This run uses the IHP SG13G2 PDK with a modified .lib file. The gates' delay, capacitance and power values were changed, so the results differ from those of the original IHP SG13G2. The other PDK files (.lef, .gds, wire RC) are unchanged.

$ cat src/rtl/event_counter_bank.sv
// event_counter_bank: NUM_CH independent WIDTH-bit event counters.
// Each channel has a sticky overflow flag and wrap or saturate behaviour.
// A registered read port with a valid/ready handshake supports optional
// clear-on-read, and a sweep FSM clears one channel per cycle.
// Optional feature macro: EVENT_COUNTER_BANK_SNAPSHOT_EN adds snap_i and
// shadow registers, and reads then return the shadow copy.
module event_counter_bank #(
  parameter int WIDTH    = 8,
  parameter int NUM_CH   = 4,
  parameter int SATURATE = 0,
  localparam int CH_BITS = (NUM_CH > 1) ? $clog2(NUM_CH) : 1
) (
  input  logic               clk_i,
  input  logic               rst_i,
  input  logic [NUM_CH-1:0]  inc_i,
  input  logic [NUM_CH-1:0]  clr_i,
  input  logic               clr_all_i,
  output logic               busy_o,
  input  logic               rd_req_i,
  input  logic [CH_BITS-1:0] rd_ch_i,
  input  logic               rd_clr_i,
  output logic               rd_ready_o,
  output logic               rd_valid_o,
  output logic [WIDTH-1:0]   rd_data_o,
  output logic               rd_ovf_o,
  output logic               rd_err_o,
`ifdef EVENT_COUNTER_BANK_SNAPSHOT_EN
  input  logic               snap_i,
`endif
  output logic [NUM_CH-1:0]  ovf_o
);

  // An illegal width or channel count instantiates a module that does not exist,
  // so elaboration stops here.
  generate
    if (WIDTH < 1 || NUM_CH < 1) begin : g_param_check
      event_counter_bank_illegal_parameters u_illegal ();
    end
  endgenerate

  typedef enum logic {IDLE, SWEEP} state_e;

  localparam logic [WIDTH-1:0] MaxCount = '1;

  state_e             state_q, state_d;
  logic [CH_BITS-1:0] idx_q, idx_d;
  logic [WIDTH-1:0]   cnt_q [NUM_CH];
  logic [WIDTH-1:0]   cnt_d [NUM_CH];
  logic [NUM_CH-1:0]  ovf_q, ovf_d;

  logic               rdValid_q;
  logic [WIDTH-1:0]   rdData_q;
  logic               rdOvf_q;
  logic               rdErr_q;

  logic               rdReady;
  logic               rdAccept;
  logic               rdInRange;
  logic [NUM_CH-1:0]  rdSel;
  logic [WIDTH-1:0]   rdSrcCnt;
  logic               rdSrcOvf;

`ifdef EVENT_COUNTER_BANK_SNAPSHOT_EN
  logic [WIDTH-1:0]   shdCnt_q [NUM_CH];
  logic [NUM_CH-1:0]  shdOvf_q;
`endif

  assign rdReady  = (state_q == IDLE);
  assign rdAccept = rd_req_i && rdReady;

  // Decode the requested channel and pick the value a read would return.
  always_comb begin
    rdSel    = '0;
    rdSrcCnt = '0;
    rdSrcOvf = 1'b0;
    for (int c = 0; c < NUM_CH; c++) begin
      if (rd_ch_i == CH_BITS'(c)) begin
        rdSel[c] = 1'b1;
`ifdef EVENT_COUNTER_BANK_SNAPSHOT_EN
        rdSrcCnt = shdCnt_q[c];
        rdSrcOvf = shdOvf_q[c];
`else
        rdSrcCnt = cnt_q[c];
        rdSrcOvf = ovf_q[c];
`endif
      end
    end
    rdInRange = |rdSel;
  end

  // Per-channel next value: sweep clear, then clr_i, then clear-on-read, then increment.
  always_comb begin
    for (int c = 0; c < NUM_CH; c++) begin
      cnt_d[c] = cnt_q[c];
      ovf_d[c] = ovf_q[c];
      if ((state_q == SWEEP) && (idx_q == CH_BITS'(c))) begin
        cnt_d[c] = '0;
        ovf_d[c] = 1'b0;
      end else if (clr_i[c]) begin
        cnt_d[c] = '0;
        ovf_d[c] = 1'b0;
      end else if (rdAccept && rd_clr_i && rdSel[c]) begin
        cnt_d[c] = inc_i[c] ? WIDTH'(1) : '0;
        ovf_d[c] = 1'b0;
      end else if (inc_i[c]) begin
        if (cnt_q[c] == MaxCount) begin
          cnt_d[c] = (SATURATE != 0) ? MaxCount : '0;
          ovf_d[c] = 1'b1;
        end else begin
          cnt_d[c] = cnt_q[c] + WIDTH'(1);
        end
      end
    end
  end

  // Sweep FSM next state: walk idx from 0 to NUM_CH-1, one channel per cycle.
  always_comb begin
    state_d = state_q;
    idx_d   = idx_q;
    case (state_q)
      IDLE: begin
        if (clr_all_i) begin
          state_d = SWEEP;
          idx_d   = '0;
        end
      end
      SWEEP: begin
        if (idx_q == CH_BITS'(NUM_CH - 1)) begin
          state_d = IDLE;
          idx_d   = '0;
        end else begin
          idx_d = idx_q + CH_BITS'(1);
        end
      end
      default: begin
        state_d = IDLE;
        idx_d   = '0;
      end
    endcase
  end

  // Counters, flags, FSM state and the registered read response.
  always_ff @(posedge clk_i) begin
    if (rst_i) begin
      state_q   <= IDLE;
      idx_q     <= '0;
      ovf_q     <= '0;
      rdValid_q <= 1'b0;
      rdData_q  <= '0;
      rdOvf_q   <= 1'b0;
      rdErr_q   <= 1'b0;
      for (int c = 0; c < NUM_CH; c++) begin
        cnt_q[c] <= '0;
      end
    end else begin
      state_q <= state_d;
      idx_q   <= idx_d;
      ovf_q   <= ovf_d;
      for (int c = 0; c < NUM_CH; c++) begin
        cnt_q[c] <= cnt_d[c];
      end
      if (rdAccept) begin
        rdValid_q <= 1'b1;
        rdErr_q   <= !rdInRange;
        rdData_q  <= rdInRange ? rdSrcCnt : '0;
        rdOvf_q   <= rdInRange && rdSrcOvf;
      end else begin
        rdValid_q <= 1'b0;
      end
    end
  end

`ifdef EVENT_COUNTER_BANK_SNAPSHOT_EN
  // Shadow copy of counters and flags; the sweep leaves it untouched.
  always_ff @(posedge clk_i) begin
    if (rst_i) begin
      shdOvf_q <= '0;
      for (int c = 0; c < NUM_CH; c++) begin
        shdCnt_q[c] <= '0;
      end
    end else if (snap_i) begin
      shdOvf_q <= ovf_q;
      for (int c = 0; c < NUM_CH; c++) begin
        shdCnt_q[c] <= cnt_q[c];
      end
    end
  end
`endif

  assign busy_o     = (state_q == SWEEP);
  assign rd_ready_o = rdReady;
  assign rd_valid_o = rdValid_q;
  assign rd_data_o  = rdData_q;
  assign rd_ovf_o   = rdOvf_q;
  assign rd_err_o   = rdErr_q;
  assign ovf_o      = ovf_q;

endmodule

$ cat config.mk
export PLATFORM = ihp-sg13g2
export DESIGN_NAME = event_counter_bank
export DESIGN_NICKNAME = d
export VERILOG_FILES = /design/src/rtl/event_counter_bank.sv
export SDC_FILE = /design/constraint.sdc
export NUM_CORES = 1
export LEC_CHECK = 0
export ABC_AREA = 1
export BUFFER_PORTS_ARGS = -buffer_cell sg13g2_buf_1
export CORE_ASPECT_RATIO = 1.2
export CORE_MARGIN = 22
export CORE_UTILIZATION = 41
export CTS_BUF_LIST = sg13g2_buf_2
export DETAILED_ROUTE_END_ITERATION = 8
export LIB_FILES = /design/modified/sg13g2_stdcell_typ_1p20V_25C.lib
export SLEW_MARGIN = 40
export SYNTH_ARGS = -nofsm -noshare
export SYNTH_HDL_FRONTEND = slang
export SYNTH_SLANG_ARGS = --single-unit
$ cat constraint.sdc
create_clock -name clk_i -period 2.4 [get_ports clk_i]
set_clock_uncertainty 0.2 [all_clocks]
set_input_delay 0.48 -clock clk_i [delete_from_list [all_inputs] [get_ports clk_i]]
set_output_delay 0.48 -clock clk_i [all_outputs]
set_load 0.02 [all_outputs]
$ cat ihp-sg13g2_excerpts/config.mk
# Some lines of ihp-sg13g2/config.mk
# The design's config.mk overrides what is set with ?=.
export DONT_USE_CELLS += \
sg13g2_lgcp_1 \
sg13g2_sighold \
sg13g2_slgcp_1 \
sg13g2_dfrbp_2
export MIN_ROUTING_LAYER    ?= Metal2
export MAX_ROUTING_LAYER    ?= Metal5
$ cat ihp-sg13g2_excerpts/tech.lef
# Some lines of ihp-sg13g2/lef/sg13g2_tech.lef
LAYER Metal2
  TYPE ROUTING ;
  DIRECTION VERTICAL ;
  PITCH 0.48 ;
  WIDTH 0.20 ;
END Metal2
LAYER Metal3
  TYPE ROUTING ;
  DIRECTION HORIZONTAL ;
  PITCH 0.42 ;
  WIDTH 0.20 ;
END Metal3
LAYER Metal4
  TYPE ROUTING ;
  DIRECTION VERTICAL ;
  PITCH 0.48 ;
  WIDTH 0.20 ;
END Metal4
LAYER Metal5
  TYPE ROUTING ;
  DIRECTION HORIZONTAL ;
  PITCH 0.42 ;
  WIDTH 0.20 ;
END Metal5
# Some lines of ihp-sg13g2/lef/sg13g2_stdcell.lef
SITE CoreSite
  CLASS CORE ;
  SIZE 0.48 BY 3.78 ;
END CoreSite
$ cat ihp-sg13g2_excerpts/setRC.tcl
# Some lines of ihp-sg13g2/setRC.tcl
# kohm/um and pF/um, for estimates until the routed wires are extracted.
set_layer_rc -layer Metal2 -resistance 2.53519E-03 -capacitance 1.69121E-04
set_layer_rc -layer Metal3 -resistance 1.54329E-03 -capacitance 1.82832E-04
set_layer_rc -layer Metal4 -resistance 6.31424E-04 -capacitance 1.66454E-04
set_layer_rc -layer Metal5 -resistance 6.84051E-04 -capacitance 8.57431E-05
set_wire_rc -signal -resistance 2.07259E-03 -capacitance 1.73072E-04
set_wire_rc -clock -resistance 2.48603E-03 -capacitance 1.44812E-04
$ cat ihp-sg13g2_excerpts/modified/cells.lib
/* modified .lib: these are not the original PDK's values */
/* An excerpt, not the whole library; the values are the modified ones that the flow read. Cells:
   for some kinds of gate, the type with the most total area after synthesis of the first run. It
   also covers part of the worst setup path after layout of the first run. Some of that path's arcs
   have their delay table, with only the index points near the path's slews and loads. Further
   tables are examples, with their first few index points only. Other cells, attributes and tables
   are omitted. */
/* /design/modified/sg13g2_stdcell_typ_1p20V_25C.lib (modified) */
library (sg13g2_stdcell_typ_1p20V_25C) {
  delay_model : table_lookup;
  capacitive_load_unit (1,pf);
  leakage_power_unit : "1pW";
  time_unit : "1ns";
  voltage_unit : "1V";
  nom_voltage : 1.2;
  power_lut_template (POWER_7x7ds1) {
    variable_1 : input_transition_time;
    variable_2 : total_output_net_capacitance;
  }
  lu_table_template (TIMING_DELAY_7x7ds1) {
    variable_1 : input_net_transition;
    variable_2 : total_output_net_capacitance;
  }
  power_lut_template (passive_POWER_7x1ds1) {
    variable_1 : input_transition_time;
  }
  cell (sg13g2_a21oi_1) {
    area : 9.072;
    cell_leakage_power : 58.3833;
    pin (Y) {
      direction : "output";
      function : "!((A1*A2)+B1)";
      max_capacitance : 0.3;
      timing () {
        related_pin : "A1";
        timing_sense : negative_unate;
        timing_type : combinational;
        cell_rise (TIMING_DELAY_7x7ds1) {
          index_1 ("0.0186, 0.0966, 0.174");
          index_2 ("0.001, 0.0234, 0.039");
          values ( \
            "0.0361209, 0.137601, 0.206927", \
            "0.0559388, 0.162595, 0.232247", \
            "0.0667872, 0.183608, 0.254146" \
          );
        }
      }
    }
    pin (A1) {
      direction : "input";
      capacitance : 0.00430991;
    }
    pin (A2) {
      direction : "input";
      capacitance : 0.00436077;
    }
    pin (B1) {
      direction : "input";
      capacitance : 0.00411595;
    }
  }
  cell (sg13g2_buf_1) {
    area : 7.2576;
    pin (X) {
      direction : "output";
      function : "A";
      max_capacitance : 0.3;
      timing () {
        related_pin : "A";
        timing_sense : positive_unate;
        timing_type : combinational;
        cell_fall (TIMING_DELAY_7x7ds1) {
          index_1 ("0.0186, 0.0966");
          index_2 ("0.001, 0.0234");
          values ( \
            "0.0526983, 0.107891", \
            "0.0854813, 0.142136" \
          );
        }
      }
    }
    pin (A) {
      direction : "input";
      capacitance : 0.00289714;
    }
  }
  cell (sg13g2_buf_8) {
    area : 23.5872;
    cell_leakage_power : 491.81;
    pin (X) {
      direction : "output";
      function : "A";
      max_capacitance : 2.4;
    }
    pin (A) {
      direction : "input";
      capacitance : 0.0109642;
    }
  }
  cell (sg13g2_dfrbpq_1) {
    area : 48.9888;
    cell_leakage_power : 311.415;
    pin (Q) {
      direction : "output";
      function : "IQ";
      max_capacitance : 0.3;
      timing () {
        related_pin : "CLK";
        timing_sense : non_unate;
        timing_type : rising_edge;
        cell_rise (TIMING_DELAY_7x7ds1) {
          index_1 ("0.0186, 0.0966");
          index_2 ("0.001, 0.0234, 0.039, 0.0648");
          values ( \
            "0.137555, 0.194969, 0.233087, 0.296333", \
            "0.170617, 0.228538, 0.266758, 0.329688" \
          );
        }
      }
    }
    pin (CLK) {
      direction : "input";
      capacitance : 0.00368367;
      internal_power () {
        rise_power (passive_POWER_7x1ds1) {
          index_1 ("0.0186, 0.0966, 0.174");
          values ( \
            "0.00839557, 0.00810198, 0.00812204" \
          );
        }
      }
    }
    pin (D) {
      direction : "input";
      capacitance : 0.00188809;
    }
    pin (RESET_B) {
      direction : "input";
      capacitance : 0.00676526;
    }
    ff (IQ,IQN) {
      clear : "RESET_B'";
      clocked_on : "CLK";
      next_state : "D";
    }
  }
  cell (sg13g2_inv_1) {
    area : 5.4432;
    cell_leakage_power : 38.432;
    pin (Y) {
      direction : "output";
      function : "!(A)";
      max_capacitance : 0.3;
      timing () {
        related_pin : "A";
        timing_sense : negative_unate;
        timing_type : combinational;
        cell_fall (TIMING_DELAY_7x7ds1) {
          index_1 ("0.0186, 0.0966, 0.174");
          index_2 ("0.001, 0.0234");
          values ( \
            "0.0161059, 0.05844", \
            "0.0321442, 0.0954585", \
            "0.0408295, 0.123035" \
          );
        }
      }
      internal_power () {
        related_pin : "A";
        rise_power (POWER_7x7ds1) {
          index_1 ("0.0186, 0.0966");
          index_2 ("0.001, 0.0234");
          values ( \
            "0.00147282, 0.00189395", \
            "0.00147238, 0.00165952" \
          );
        }
      }
    }
    pin (A) {
      direction : "input";
      capacitance : 0.00398576;
    }
  }
  cell (sg13g2_nand2_1) {
    area : 7.2576;
    cell_leakage_power : 48.7474;
    pin (Y) {
      direction : "output";
      function : "!(A*B)";
      max_capacitance : 0.3;
      timing () {
        related_pin : "A";
        timing_sense : negative_unate;
        timing_type : combinational;
        cell_rise (TIMING_DELAY_7x7ds1) {
          index_1 ("0.0186, 0.0966");
          index_2 ("0.001, 0.0234, 0.039");
          values ( \
            "0.016357, 0.0625394, 0.0936691", \
            "0.031468, 0.0932494, 0.12549" \
          );
        }
      }
    }
    pin (A) {
      direction : "input";
      capacitance : 0.00360741;
    }
    pin (B) {
      direction : "input";
      capacitance : 0.00372265;
    }
  }
  cell (sg13g2_nor2_1) {
    area : 7.2576;
    cell_leakage_power : 38.1448;
    pin (Y) {
      direction : "output";
      function : "!(A+B)";
      max_capacitance : 0.3;
      timing () {
        related_pin : "A";
        timing_sense : negative_unate;
        timing_type : combinational;
        cell_rise (TIMING_DELAY_7x7ds1) {
          index_1 ("0.0186, 0.0966");
          index_2 ("0.001, 0.0234, 0.039");
          values ( \
            "0.0276856, 0.114125, 0.173379", \
            "0.043303, 0.134666, 0.19412" \
          );
        }
      }
      internal_power () {
        related_pin : "B";
        rise_power (POWER_7x7ds1) {
          index_1 ("0.0186, 0.0966, 0.174");
          index_2 ("0.001, 0.0234");
          values ( \
            "0.00225438, 0.00267604", \
            "0.00217019, 0.00242041", \
            "0.00232571, 0.00239808" \
          );
        }
      }
    }
    pin (A) {
      direction : "input";
      capacitance : 0.00416573;
    }
    pin (B) {
      direction : "input";
      capacitance : 0.00399911;
    }
  }
  cell (sg13g2_o21ai_1) {
    area : 9.072;
    cell_leakage_power : 91.1808;
    pin (Y) {
      direction : "output";
      function : "!((A1+A2)*B1)";
      max_capacitance : 0.3;
      timing () {
        related_pin : "A1";
        timing_sense : negative_unate;
        timing_type : combinational;
        cell_rise (TIMING_DELAY_7x7ds1) {
          index_1 ("0.0186, 0.0966");
          index_2 ("0.001, 0.0234");
          values ( \
            "0.0401049, 0.134176", \
            "0.057209, 0.153619" \
          );
        }
      }
    }
    pin (A1) {
      direction : "input";
      capacitance : 0.00367499;
    }
    pin (A2) {
      direction : "input";
      capacitance : 0.00364125;
    }
    pin (B1) {
      direction : "input";
      capacitance : 0.0034985;
    }
  }
  cell (sg13g2_tiehi) {
    area : 7.2576;
    cell_leakage_power : 24.3878;
    pin (L_HI) {
      direction : "output";
      function : "1";
    }
  }
  cell (sg13g2_xnor2_1) {
    area : 14.5152;
    cell_leakage_power : 99.3312;
    pin (Y) {
      direction : "output";
      function : "!(A^B)";
      max_capacitance : 0.3;
      timing () {
        related_pin : "A";
        timing_sense : non_unate;
        timing_type : combinational;
        cell_rise (TIMING_DELAY_7x7ds1) {
          index_1 ("0.0186, 0.0966");
          index_2 ("0.001, 0.0234, 0.039");
          values ( \
            "0.0386212, 0.132355, 0.196206", \
            "0.0581758, 0.155194, 0.219304" \
          );
        }
      }
    }
    pin (A) {
      direction : "input";
      capacitance : 0.00657749;
    }
    pin (B) {
      direction : "input";
      capacitance : 0.00595332;
    }
  }
}
# results with the modified .lib
# The excerpt's cells in the synthesized netlist of the first run
# synth_cells_by_type
cell,count,total_area_um2
dfrbpq_1,49,2400.5
nor2_1,72,522.5
inv_1,50,272.2
o21ai_1,23,208.7
a21oi_1,18,163.3
nand2_1,19,137.9
buf_8,1,23.6
buf_1,2,14.5
xnor2_1,1,14.5
tiehi,1,7.3
other types (14),83,807.3
all cells,319,4572.2

# Cell delays on the worst setup path of the routed design of the first run
# Extracted parasitics: loads include the wires, and delays are computed at the effective capacitance, not at the whole load.
# layout_launch
path_kind,register -> output
launch_clock_arrival_ns,0.2853
# layout_path_arcs
cell,pins,edges,input_wire_delay_ns,input_slew_ns,fanout,output_load_pF,cell_delay_ns
dfrbpq_1,CLK -> Q,rise -> rise,0.0000,0.0833,5,0.0316,0.2425
inv_1,A -> Y,rise -> fall,0.0004,0.1175,4,0.0178,0.0859
buf_1,A -> X,fall -> fall,0.0001,0.0672,1,0.0231,0.1281
# layout_capture
t_arrival_ns,0.7427
required_ns,1.7200
slack_ns,0.9773

# results with the modified .lib
==> results of run 1 <==
## kinds of logic (layout without fill, tap and decap cells)
group,count (synthesis),count (layout),share of synthesized area [%]
compound gates,43,43,8.61
xor+xnor,1,1,0.317
buf+inv,56,103,7.30
flops,49,49,52.5
other cells,2,50,0.317
simple gates,168,168,31.0
## through the flow
| stage | hold slack, ns | util [%] | total power [mW] | worst slack (ns) | instances |
|---|---|---|---|---|---|
| 2_1_floorplan | 0.0334 | - | 0.936 | 1.16 | 367 |
| 3_3_place_gp | 0.0481 | 47.1 | 0.961 | 0.911 | 398 |
| 3_5_place_dp | 0.0475 | 47.1 | 0.961 | 0.870 | 398 |
| 4_1_cts | 0.0698 | 48.2 | 1.23 | 0.957 | 414 |
| 5_1_grt | 0.0851 | 48.2 | 1.27 | 0.884 | 414 |
| 6_report | 0.0701 | 48.2 | 1.22 | 0.977 | 414 |
## layout by cell type (no fill, tap or decap)
master	instances
tiehi	49
nor3_2	4
nand3_1	10
dfrbpq_1	49
inv_2	2
nand2b_2	1
nand4_1	1
xnor2_1	1
nor3_1	31
nor4_1	7
nand2b_1	2
a22oi_1	2
tielo	1
o21ai_1	23
buf_2	9
inv_1	57
a21oi_1	18
nor2b_1	18
nor2_1	72
buf_1	35
nand2_1	19
nand2_2	2
nor2b_2	1
## power groups by stage
stage	Combinational [mW]	Clock, mW	Sequential, mW
after floorplan	0.0596	0	0.876
after global placement	0.0891	0	0.872
after detailed placement	0.0896	0	0.872
after CTS	0.0900	0.293	0.849
after global routing	0.101	0.320	0.849
final	0.0907	0.283	0.850
## cells in the mapped netlist
master	n
a21oi_1	18
dfrbpq_1	49
nand2_2	2
nor3_1	31
tielo	1
o21ai_1	23
xnor2_1	1
inv_1	50
nand2_1	19
buf_8	1
inv_2	2
tiehi	1
nand4_1	1
nor2b_1	18
nand2b_1	2
nor2b_2	1
a22oi_1	2
nor4_1	7
nor2_1	72
nor3_2	4
nand2b_2	1
nand3_1	10
buf_1	2
buf_2	1
## registers in the layout, summed over array words and instances, names as in the netlist
register	count
busy_o	1
cnt_q	32
idx_q	2
ovf_o	4
rd_data_o	8
rd_ovf_o	1
rd_valid_o	1
## worst min-delay path, delay by kind of cell, from the launching register on
family           cells  cell delay, ns
DFF                  1            0.18
and+or+nand+nor      2            0.06
## final timing paths
check / from / end / slack (ns)
min: cnt_q[3][7] / cnt_q[3][7] / 0.07
min reg2reg: cnt_q[3][7] / cnt_q[3][7] / 0.07
max: busy_o / rd_ready_o / 0.98
max reg2reg: busy_o / rd_data_o[2] / 1.26
## final cells by class
cell class                 count  share of cell area [%]
inverter                      52                    5.46
tie                           50                    6.92
clock inverter                 7                   0.726
timing repair buffer          35                    4.84
multi-input combinational    212                    34.8
sequential                    49                    45.7
clock buffer                   9                    1.56
## per-layer routing
metal / routed length, um / up-vias / global-route usage (%) / part of all wire, %
Metal5: 0 / - / 0 / 0
Metal4: 90 / 0 / 0 / 1.1
Metal3: 3410 / 23 / 7.86 / 43
Metal2: 4360 / 881 / 13.3 / 55
Metal1: - / 1195 / - / -
==> out/qor.yml, run 1 <==
area_growth_syn_to_layout_pct: 14.8
drtAntennaViolNets: 0
core_um2: 10900
syn_area_um2: 4570
ir_drop_mv: 1.30
leakage_nw: 159
grt_overflow: 0
pwr-share-seq_pct: 69.5
nets: 424
io_buffers: 30
place.gp.congestion: 0.493
tns_ns: 0
crit_arrival_ns: 0.74
combinationalPowerShare_pct: 7.4
synth_area_leaders: "dfrbpq_1 53%, nor2_1 11%, nor3_1 6.2%, inv_1 6.0%, o21ai_1 4.6%"
period_minus_slack_ns: 1.42
cts_root_buf: "buf_2"
regArea_um2: 2400
cp_top_family: "flip-flops"
die_area_um2: 22400
dp_hpwl_um: 6580
worstHoldPathCells: 2
die_w_um: 140
p_sw_share_pct: 23.7
cts_resized: 0
start_util_pct: 42.0
path_cells: "inv_1 > buf_1"
timing.fmax_mhz: 703
boundaryPins: 32
synth.distinct_cells: 24
cpMaxStageDelayCell: "dfrbpq_1"
grt_setup_unrepaired: "no"
cellPowerDensity_nw_per_um2: 233
worstPathRequired_ns: 1.72
syn_area_per_cell_um2: 14.3
min_period_over_period_pct: 59.3
cp_max_fo: 5
n_fill_cell: 693
clock_latency_ns: 0.29
cts_setup_buffers: 0
yosys_register_bits: 49
wl_per_cell_um: 19.0
switching_power_uw: 290
htree_levels: 3
cts_made_buffers: 9
holdBufCountCts: 0
max-cap-violations: 0
end_kind: "output port"
multi_input_area_um2: 1820
synth_top_area_share_pct: 52.5
cp_num_cells: 2
cts_tree: "done"
hp-class: "reg -> reg"
relSlewSlack_pct: 90.2
drv_fanout: 0
slew_viol_final: 0
die-height_um: 160
n_antenna_cell: 0
antenna_found_initial: 0
startpoint_type: "flop"
clk_pin_slew_ns: 0.09
outcome: "finished clean"
setup_viol: 0
num_rows: 30
r2r_cells: 5
crit_type: "reg -> out"
drt_iter0_markers: 93
critPathMaxStageDelay_ns: 0.24
grt_pass1_wl_um: 12700
crit_buf_inv: 2
grt_start_max_net_pins: 9
track_usage_pct: 5.13
yosysTopAreaCell: "dfrbpq_1"
fin_area_um2: 5250
drive_gt1_share_pct: 4.59
taps: 0
viasPerCell: 5.07
netlist_instances: 319
drc: 0
intPower_uw: 933
first_pass_iters: 4
hold_violations: 0
tightest_slew_ns: 0.247
ys_warn_count: 1
dr_total_vias: 2099
placed_area_um2: 5130
seq_area_frac_synth_pct: 52.5
numClockSinks: 49
clk_path_buf_depth: 2
totalWireLength_um: 7860
clock_power_share_pct: 23.1
grt_pass1_vias: 2121
Power figures use the tool's default switching activity.
==> run 2: changes to the inputs <==
--- a/config.mk
+++ b/config.mk
@@ -5,7 +5,7 @@
 export SDC_FILE = /design/constraint.sdc
 export NUM_CORES = 1
 export LEC_CHECK = 0
-export ABC_AREA = 1
+export ABC_AREA = 0
 export BUFFER_PORTS_ARGS = -buffer_cell sg13g2_buf_1
 export CORE_ASPECT_RATIO = 1.2
 export CORE_MARGIN = 22
==> constraint.sdc (replaced) <==
create_clock -name clk_i -period 1.3 [get_ports clk_i]
set_clock_uncertainty 0.2 [all_clocks]
set_input_delay 0.26 -clock clk_i [delete_from_list [all_inputs] [get_ports clk_i]]
set_output_delay 0.26 -clock clk_i [all_outputs]
set_load 0.02 [all_outputs]
# results with the modified .lib
==> run 2 against run 1 <==
  * Die area fell by 0.64%
  * Via count fell by 14%
  * Synthesized cell count fell by 22%
  * Routed wire length fell by 9.0%
  * Global-route usage fell by 0.37 points
  * Critical path depth rose by 5
  * Register-to-register slack got worse by 1.1 ns
  * Sequential share of layout area fell by 0.76 points
  * Largest cell class unchanged
==> out/qor.yml, run 2 <==
hold_violations: 0  # unchanged
power_mw: 2.22  # was 1.22 mW
die-height_um: 159  # was 160 um
synthMuxAreaShare_pct: 7.97  # was 0%
drv_fanout: 0  # unchanged
timing.fmax_mhz: 821
period_minus_slack_ns: 1.22
syn_area_per_cell_um2: 18.1  # was 14.3 um^2
regToRegEndpoint: "ovf_o[2]"  # was rd_data_o[2]
cts_made_buffers: 9  # unchanged
outcome: "finished clean"  # unchanged
crit_arrival_ns: 1.21  # was 0.74 ns
netlist_instances: 250  # was 319
crit_buf_inv: 3  # was 2
yosys_register_bits: 49  # unchanged
clk_path_buf_depth: 2  # unchanged
dp_hpwl_um: 5780  # was 6580 um
first_pass_iters: 4  # unchanged
startpoint_type: "input pin"  # was flop
synth_area_leaders: "dfrbpq_1 53%, mux4_1 7.6%, nor2_1 7.2%, xnor2_1 5.4%, nand2_1 4.5%"  # was dfrbpq_1 53%, nor2_1 11%, nor3_1 6.2%, inv_1 6.0%, o21ai_1 4.6%
boundaryPins: 32  # unchanged
nets: 365  # was 424
hp-class: "in -> reg"  # was reg -> reg
synth_most_common_cell: "dfrbpq_1"  # was nor2_1
seq_area_frac_synth_pct: 53.0  # was 52.5%
die_w_um: 140  # about the same
regMostFlops: "cnt_q"  # unchanged
critPathMaxStageDelay_ns: 0.35  # was 0.24 ns
largest_register_ff_count: 32  # unchanged
clock_latency_ns: 0.29  # about the same
critPathCapture: "cnt_q[0][4]"  # was rd_ready_o
min_period_over_period_pct: 93.7
htree_levels: 3  # unchanged
synth.distinct_cells: 28  # was 24
die_area_um2: 22300  # was 22,400 um^2
setup_viol: 0  # unchanged
cts_tree: "done"  # unchanged
rrSetupSlack_ns: 0.19  # was 1.26 ns
clk_pin_slew_ns: 0.08  # was 0.09 ns
final.hold.worst_slack_ns: 0.0310  # was 0.0701 ns
viasPerCell: 5.07  # about the same
slew_viol_final: 0  # unchanged
antenna_found_initial: 0  # unchanged
totalWireLength_um: 7150  # was 7860 um
io_buffers: 30  # unchanged
grt_start_max_net_pins: 9  # unchanged
ir_drop_mv: 3.10  # was 1.30 mV
synth_comb_area_leader: "simple AND/OR/NAND/NOR gates"  # unchanged
taps: 0  # unchanged
num_rows: 30  # unchanged
worstPathRequired_ns: 1.29  # was 1.72 ns
grt_overflow: 0  # unchanged
synth_top_area_share_pct: 53.0  # was 52.5%
track_usage_pct: 4.75  # was 5.13%
crit_type: "in -> reg"  # was reg -> out
leakage_nw: 158  # was 159 nW
final_common_cell: "tiehi"  # was nor2_1
grt_pass1_wl_um: 11800  # was 12,700 um
n_antenna_cell: 0  # unchanged
drtAntennaViolNets: 0  # unchanged
cp_top_family: "buffers and inverters"  # was flip-flops
path_cells: "dlygate4sd3_1 > buf_1 > nand4_1 > buf_1 > nor2_1 > xnor2_1 > nor2_1"  # was inv_1 > buf_1
r2r_cells: 4  # was 5
cts_root_buf: "buf_2"  # unchanged
synth_commonest_cells: "49 x dfrbpq_1, 45 x nor2_1, 28 x nand2_1, 18 x a21oi_1, 17 x xnor2_1"  # was 72 x nor2_1, 50 x inv_1, 49 x dfrbpq_1, 31 x nor3_1, 23 x o21ai_1
end_kind: "flop"  # was output port
drc: 0  # unchanged
dr_total_vias: 1801  # was 2,099
synthXorXnorAreaFrac_pct: 8.97  # was 0.317%
synthFlopType: "dfrbpq_1"  # unchanged
n_fill_cell: 656  # was 693
wl_per_cell_um: 20.1  # was 19.0 um
place.gp.congestion: 0.495  # was 0.493
start_util_pct: 41.8  # was 42.0%
ys_warn_count: 1  # unchanged
max-cap-violations: 0  # unchanged
cp_max_fo: 5  # unchanged
syn_area_um2: 4530  # was 4570 um^2
cellPowerDensity_nw_per_um2: 416  # was 233 nW/um^2
relSlewSlack_pct: 91.1  # was 90.2%
cp_num_cells: 7  # was 2
synth_compound_area_share_pct: 4.41  # was 8.61%
drive_gt1_share_pct: 4.51  # was 4.59%
rr_startpoint: "cnt_q[2][0]"  # was busy_o
final_cell_mix: "49 x tiehi, 48 x dfrbpq_1, 45 x nor2_1, 40 x buf_1, 28 x nand2_1"  # was 72 x nor2_1, 57 x inv_1, 49 x dfrbpq_1, 49 x tiehi, 35 x buf_1
tightest_slew_ns: 0.223  # was 0.247 ns
grt_pass1_vias: 1925  # was 2,121
core_um2: 10800  # was 10,900 um^2
yosys.area_share.simple_pct: 21.6  # was 31.0%
drt_iter0_markers: 48  # was 93
numClockSinks: 49  # unchanged
tns_ns: 0  # unchanged
cpMaxStageDelayCell: "dlygate4sd3_1"  # was dfrbpq_1
cp-startpoint: "inc_i[0]"  # was busy_o
area_growth_syn_to_layout_pct: 17.9  # was 14.8%
yosysTopAreaCell: "dfrbpq_1"  # unchanged
grt_setup_unrepaired: "no"  # unchanged
[run 2: where the power goes]
part           switching [mW]  internal (mW)  total [mW]
logic                   0.102         0.0558       0.158
registers              0.0137           1.54        1.55
clock network           0.384          0.126       0.510
total                   0.499           1.72        2.22
[run 2: cells by family after synthesis]
kind of cell           after synthesis
AO/OA/AOI/OAI                       22
XOR/XNOR                            28
buffers and inverters               23
flip-flops                          49
multiplexers                        10
other                                2
AND/OR/NAND/NOR                    116
[run 2: worst reg2reg max path, stage by stage, from the launching register on]
cell,delay (ns)
dfrbpq_1,0.24
and4_1,0.32
and2_1,0.17
a21oi_1,0.06
nor2_1,0.03
[run 2: layout make-up]
cell class / count / area, um^2 / share of cell area [%]
tie cells: 50 / 363 / 6.80
inverters: 15 / 81.6 / 1.53
clock inverters: 7 / 38.1 / 0.714
repair buffers: 49 / 428 / 8.02
multi-input cells: 176 / 1950 / 36.4
clock buffers: 9 / 81.6 / 1.53
flip-flops and latches: 49 / 2400 / 45.0
[run 2: how the worst min path moves through the flow]
stage               cells past startpoint      endpoint    startpoint
floorplan                               2   cnt_q[1][5]   cnt_q[1][5]
global placement                        2  rd_data_o[0]  rd_data_o[0]
detailed placement                      2  rd_data_o[0]  rd_data_o[0]
CTS                                     5   cnt_q[3][4]      inc_i[3]
global route                            5   cnt_q[3][4]      inc_i[3]
finish                                  4  rd_data_o[0]      rd_req_i
[run 2: timing repair]
action	4_1_cts	5_1_grt
hold buffers	5	0
endpoints found under the hold margin	6	0
setup endpoints to repair	0	1
resized for setup	0	1
setup buffers	0	0
[run 2: layer usage]
layer | global-route usage [%] | routed length (um) | vias to the layer above
Metal1 | - | - | 1037
Metal2 | 12.6 | 4270 | 756
Metal3 | 7.02 | 2870 | 8
Metal4 | 0 | 11 | 0
Metal5 | 0 | 0 | -
[run 2: stage by stage]
stage | setup WS [ns] | utilization [%] | cell area (um^2) | cells
floorplan | 0.234 | - | 4880 | 298
global placement | 0.0617 | 47.4 | 5140 | 334
detailed placement | 0.0482 | 47.4 | 5140 | 334
CTS | 0.0592 | 49.3 | 5340 | 355
global route | 0.0314 | 49.3 | 5340 | 355
finish | 0.0818 | 49.3 | 5340 | 355
==> run 3: changes to the inputs <==
--- a/config.mk
+++ b/config.mk
@@ -10,7 +10,7 @@
 export CORE_ASPECT_RATIO = 1.2
 export CORE_MARGIN = 22
 export CORE_UTILIZATION = 41
-export CTS_BUF_LIST = sg13g2_buf_2
+export CTS_BUF_LIST = sg13g2_buf_4
 export DETAILED_ROUTE_END_ITERATION = 8
 export LIB_FILES = /design/modified/sg13g2_stdcell_typ_1p20V_25C.lib
 export SLEW_MARGIN = 40
# results with the modified .lib
==> run 3 against run 2 <==
  * Setup slack better by 0.054 ns
  * Total power up 5.4%
  * Die area unchanged
  * Design area up 0.27%
  * Register-to-register slack about the same
  * First-iteration DRC count up 38%
  * Sequential power about the same
  * Critical endpoint is now cnt_q[0][7]
  * Largest power group unchanged
==> out/qor.yml, run 3 (synthesized netlist as in run 2, its figures left out) <==
clk_pin_slew_ns: 0.05  # was 0.08 ns
max-cap-violations: 0  # unchanged
viasPerCell: 5.16  # was 5.07
start_util_pct: 41.8  # unchanged
antenna_found_initial: 0  # unchanged
pre_cts_ws_ns: 0.0482  # unchanged
die-height_um: 159  # unchanged
min_period_over_period_pct: 89.5  # was 93.7%
drt_iter0_markers: 66  # was 48
slew_viol_final: 0  # unchanged
drc: 0  # unchanged
taps: 0  # unchanged
first_pass_iters: 4  # unchanged
timing.fmax_mhz: 859  # was 821 MHz
regMostFlops: "cnt_q"  # unchanged
relSlewSlack_pct: 91.1  # about the same
largest_register_ff_count: 32  # unchanged
tns_ns: 0  # unchanged
final_cell_mix: "49 x dfrbpq_1, 49 x tiehi, 45 x nor2_1, 40 x buf_1, 28 x nand2_1"  # was 49 x tiehi, 48 x dfrbpq_1, 45 x nor2_1, 40 x buf_1, 28 x nand2_1
crit_arrival_ns: 1.11  # was 1.21 ns
area_growth_syn_to_layout_pct: 18.2  # was 17.9%
tightest_slew_ns: 0.224  # was 0.223 ns
clock_latency_ns: 0.25  # was 0.29 ns
totalWireLength_um: 7140  # was 7150 um
track_usage_pct: 4.78  # was 4.75%
final_cells: 353  # was 355
die_w_um: 140  # unchanged
setup_viol: 0  # unchanged
drv_fanout: 0  # unchanged
boundaryPins: 32  # unchanged
drive_gt1_share_pct: 4.25  # was 4.51%
grt_setup_unrepaired: "no"  # unchanged
placedCellCount: 334  # unchanged
cp_max_fo: 8  # was 5
finish.utilization_pct: 49.4  # was 49.3%
grt_pass1_wl_um: 11800  # about the same
dr_total_vias: 1821  # was 1,801
end_kind: "flop"  # unchanged
numClockSinks: 49  # unchanged
drtAntennaViolNets: 0  # unchanged
dp_hpwl_um: 5780  # unchanged
hp-class: "in -> reg"  # unchanged
die_area_um2: 22300  # unchanged
n_antenna_cell: 0  # unchanged
leakage_nw: 158  # about the same
cts_made_buffers: 9  # unchanged
period_minus_slack_ns: 1.16  # was 1.22 ns
grt_pass1_vias: 1909  # was 1,925
outcome: "finished clean"  # unchanged
cts_root_buf: "buf_4"  # was buf_2
nets: 363  # was 365
clk_path_buf_depth: 2  # unchanged
place.gp.congestion: 0.495  # unchanged
grt_start_max_net_pins: 9  # unchanged
htree_levels: 3  # unchanged
cellPowerDensity_nw_per_um2: 437  # was 416 nW/um^2
ir_drop_mv: 3.11  # was 3.10 mV
worstPathRequired_ns: 1.25  # was 1.29 ns
num_rows: 30  # unchanged
io_buffers: 30  # unchanged
hold_violations: 0  # unchanged
cts_tree: "done"  # unchanged
core_um2: 10800  # unchanged
layout_setup_ws_ns: 0.136  # was 0.0818 ns
startpoint_type: "input pin"  # unchanged
grt_overflow: 0  # unchanged
crit_type: "in -> reg"  # unchanged
wl_per_cell_um: 20.2  # was 20.1 um
-- run 3: changes by cell type in the layout (fill, tap and decap cells not counted) --
cell / before / now
buf_2: 11 / 2
buf_4: 1 / 10
dlygate4sd3_1: 5 / 3
dfrbpq_1: 48 / 49
dfrbpq_2: 1 / 0
-- run 3: routing by layer --
| metal | GRT usage, % | routed length [um] | up-vias |
|---|---|---|---|
| Metal1 | - | - | 1039 |
| Metal2 | 13.0 | 4200 | 767 |
| Metal3 | 6.86 | 2870 | 13 |
| Metal4 | 0 | 57 | 2 |
| Metal5 | 0 | 0 | - |
-- run 3: layout make-up --
| type | instances | area (um^2) |
|---|---|---|
| clock buffer | 9 | 131 |
| tie | 50 | 363 |
| inverter | 15 | 81.6 |
| multi-input combinational | 176 | 1950 |
| clock inverter | 7 | 38.1 |
| sequential | 49 | 2400 |
| timing repair buffer | 47 | 396 |
| fill | 654 | 5480 |
-- run 3: power by group --
group	internal (mW)	switching [mW]
logic	0.0532	0.101
registers	1.55	0.0137
clock network	0.221	0.399
-- run 3: worst paths after layout --
path | from | slack [ns] | endpoint | cells after the start
max | clr_i[0] | 0.14 | cnt_q[0][7] | 6
min | inc_i[0] | 0.02 | cnt_q[0][0] | 3
max reg2reg | busy_o | 0.19 | cnt_q[0][7] | 4
min reg2reg | rd_data_o[0] | 0.06 | rd_data_o[0] | 2
-- run 3: repair_timing --
item | 4_1_cts | 5_1_grt
setup endpoints to repair | 0 | 0
setup buffers | 0 | 0
endpoints found under the hold margin | 4 | 0
hold buffers | 3 | 0
resized for setup | 0 | 0
-- run 3: metrics by stage --
step	cell area [um^2]	hold WS [ns]	total power [mW]
final	5350	0.0219	2.34
after detailed placement	5140	0.0471	1.74
after global placement	5140	0.0446	1.74
after CTS	5350	0.00432	2.37
after global routing	5350	0.0168	2.44
after floorplan	4880	0.0631	1.70
-- run 3: critical path: stages --
cell and delay (ns):
dlygate4sd3_1 0.36, buf_1 0.07, nor2_1 0.04, o21ai_1 0.07, or2_1 0.25, nor2_1 0.06
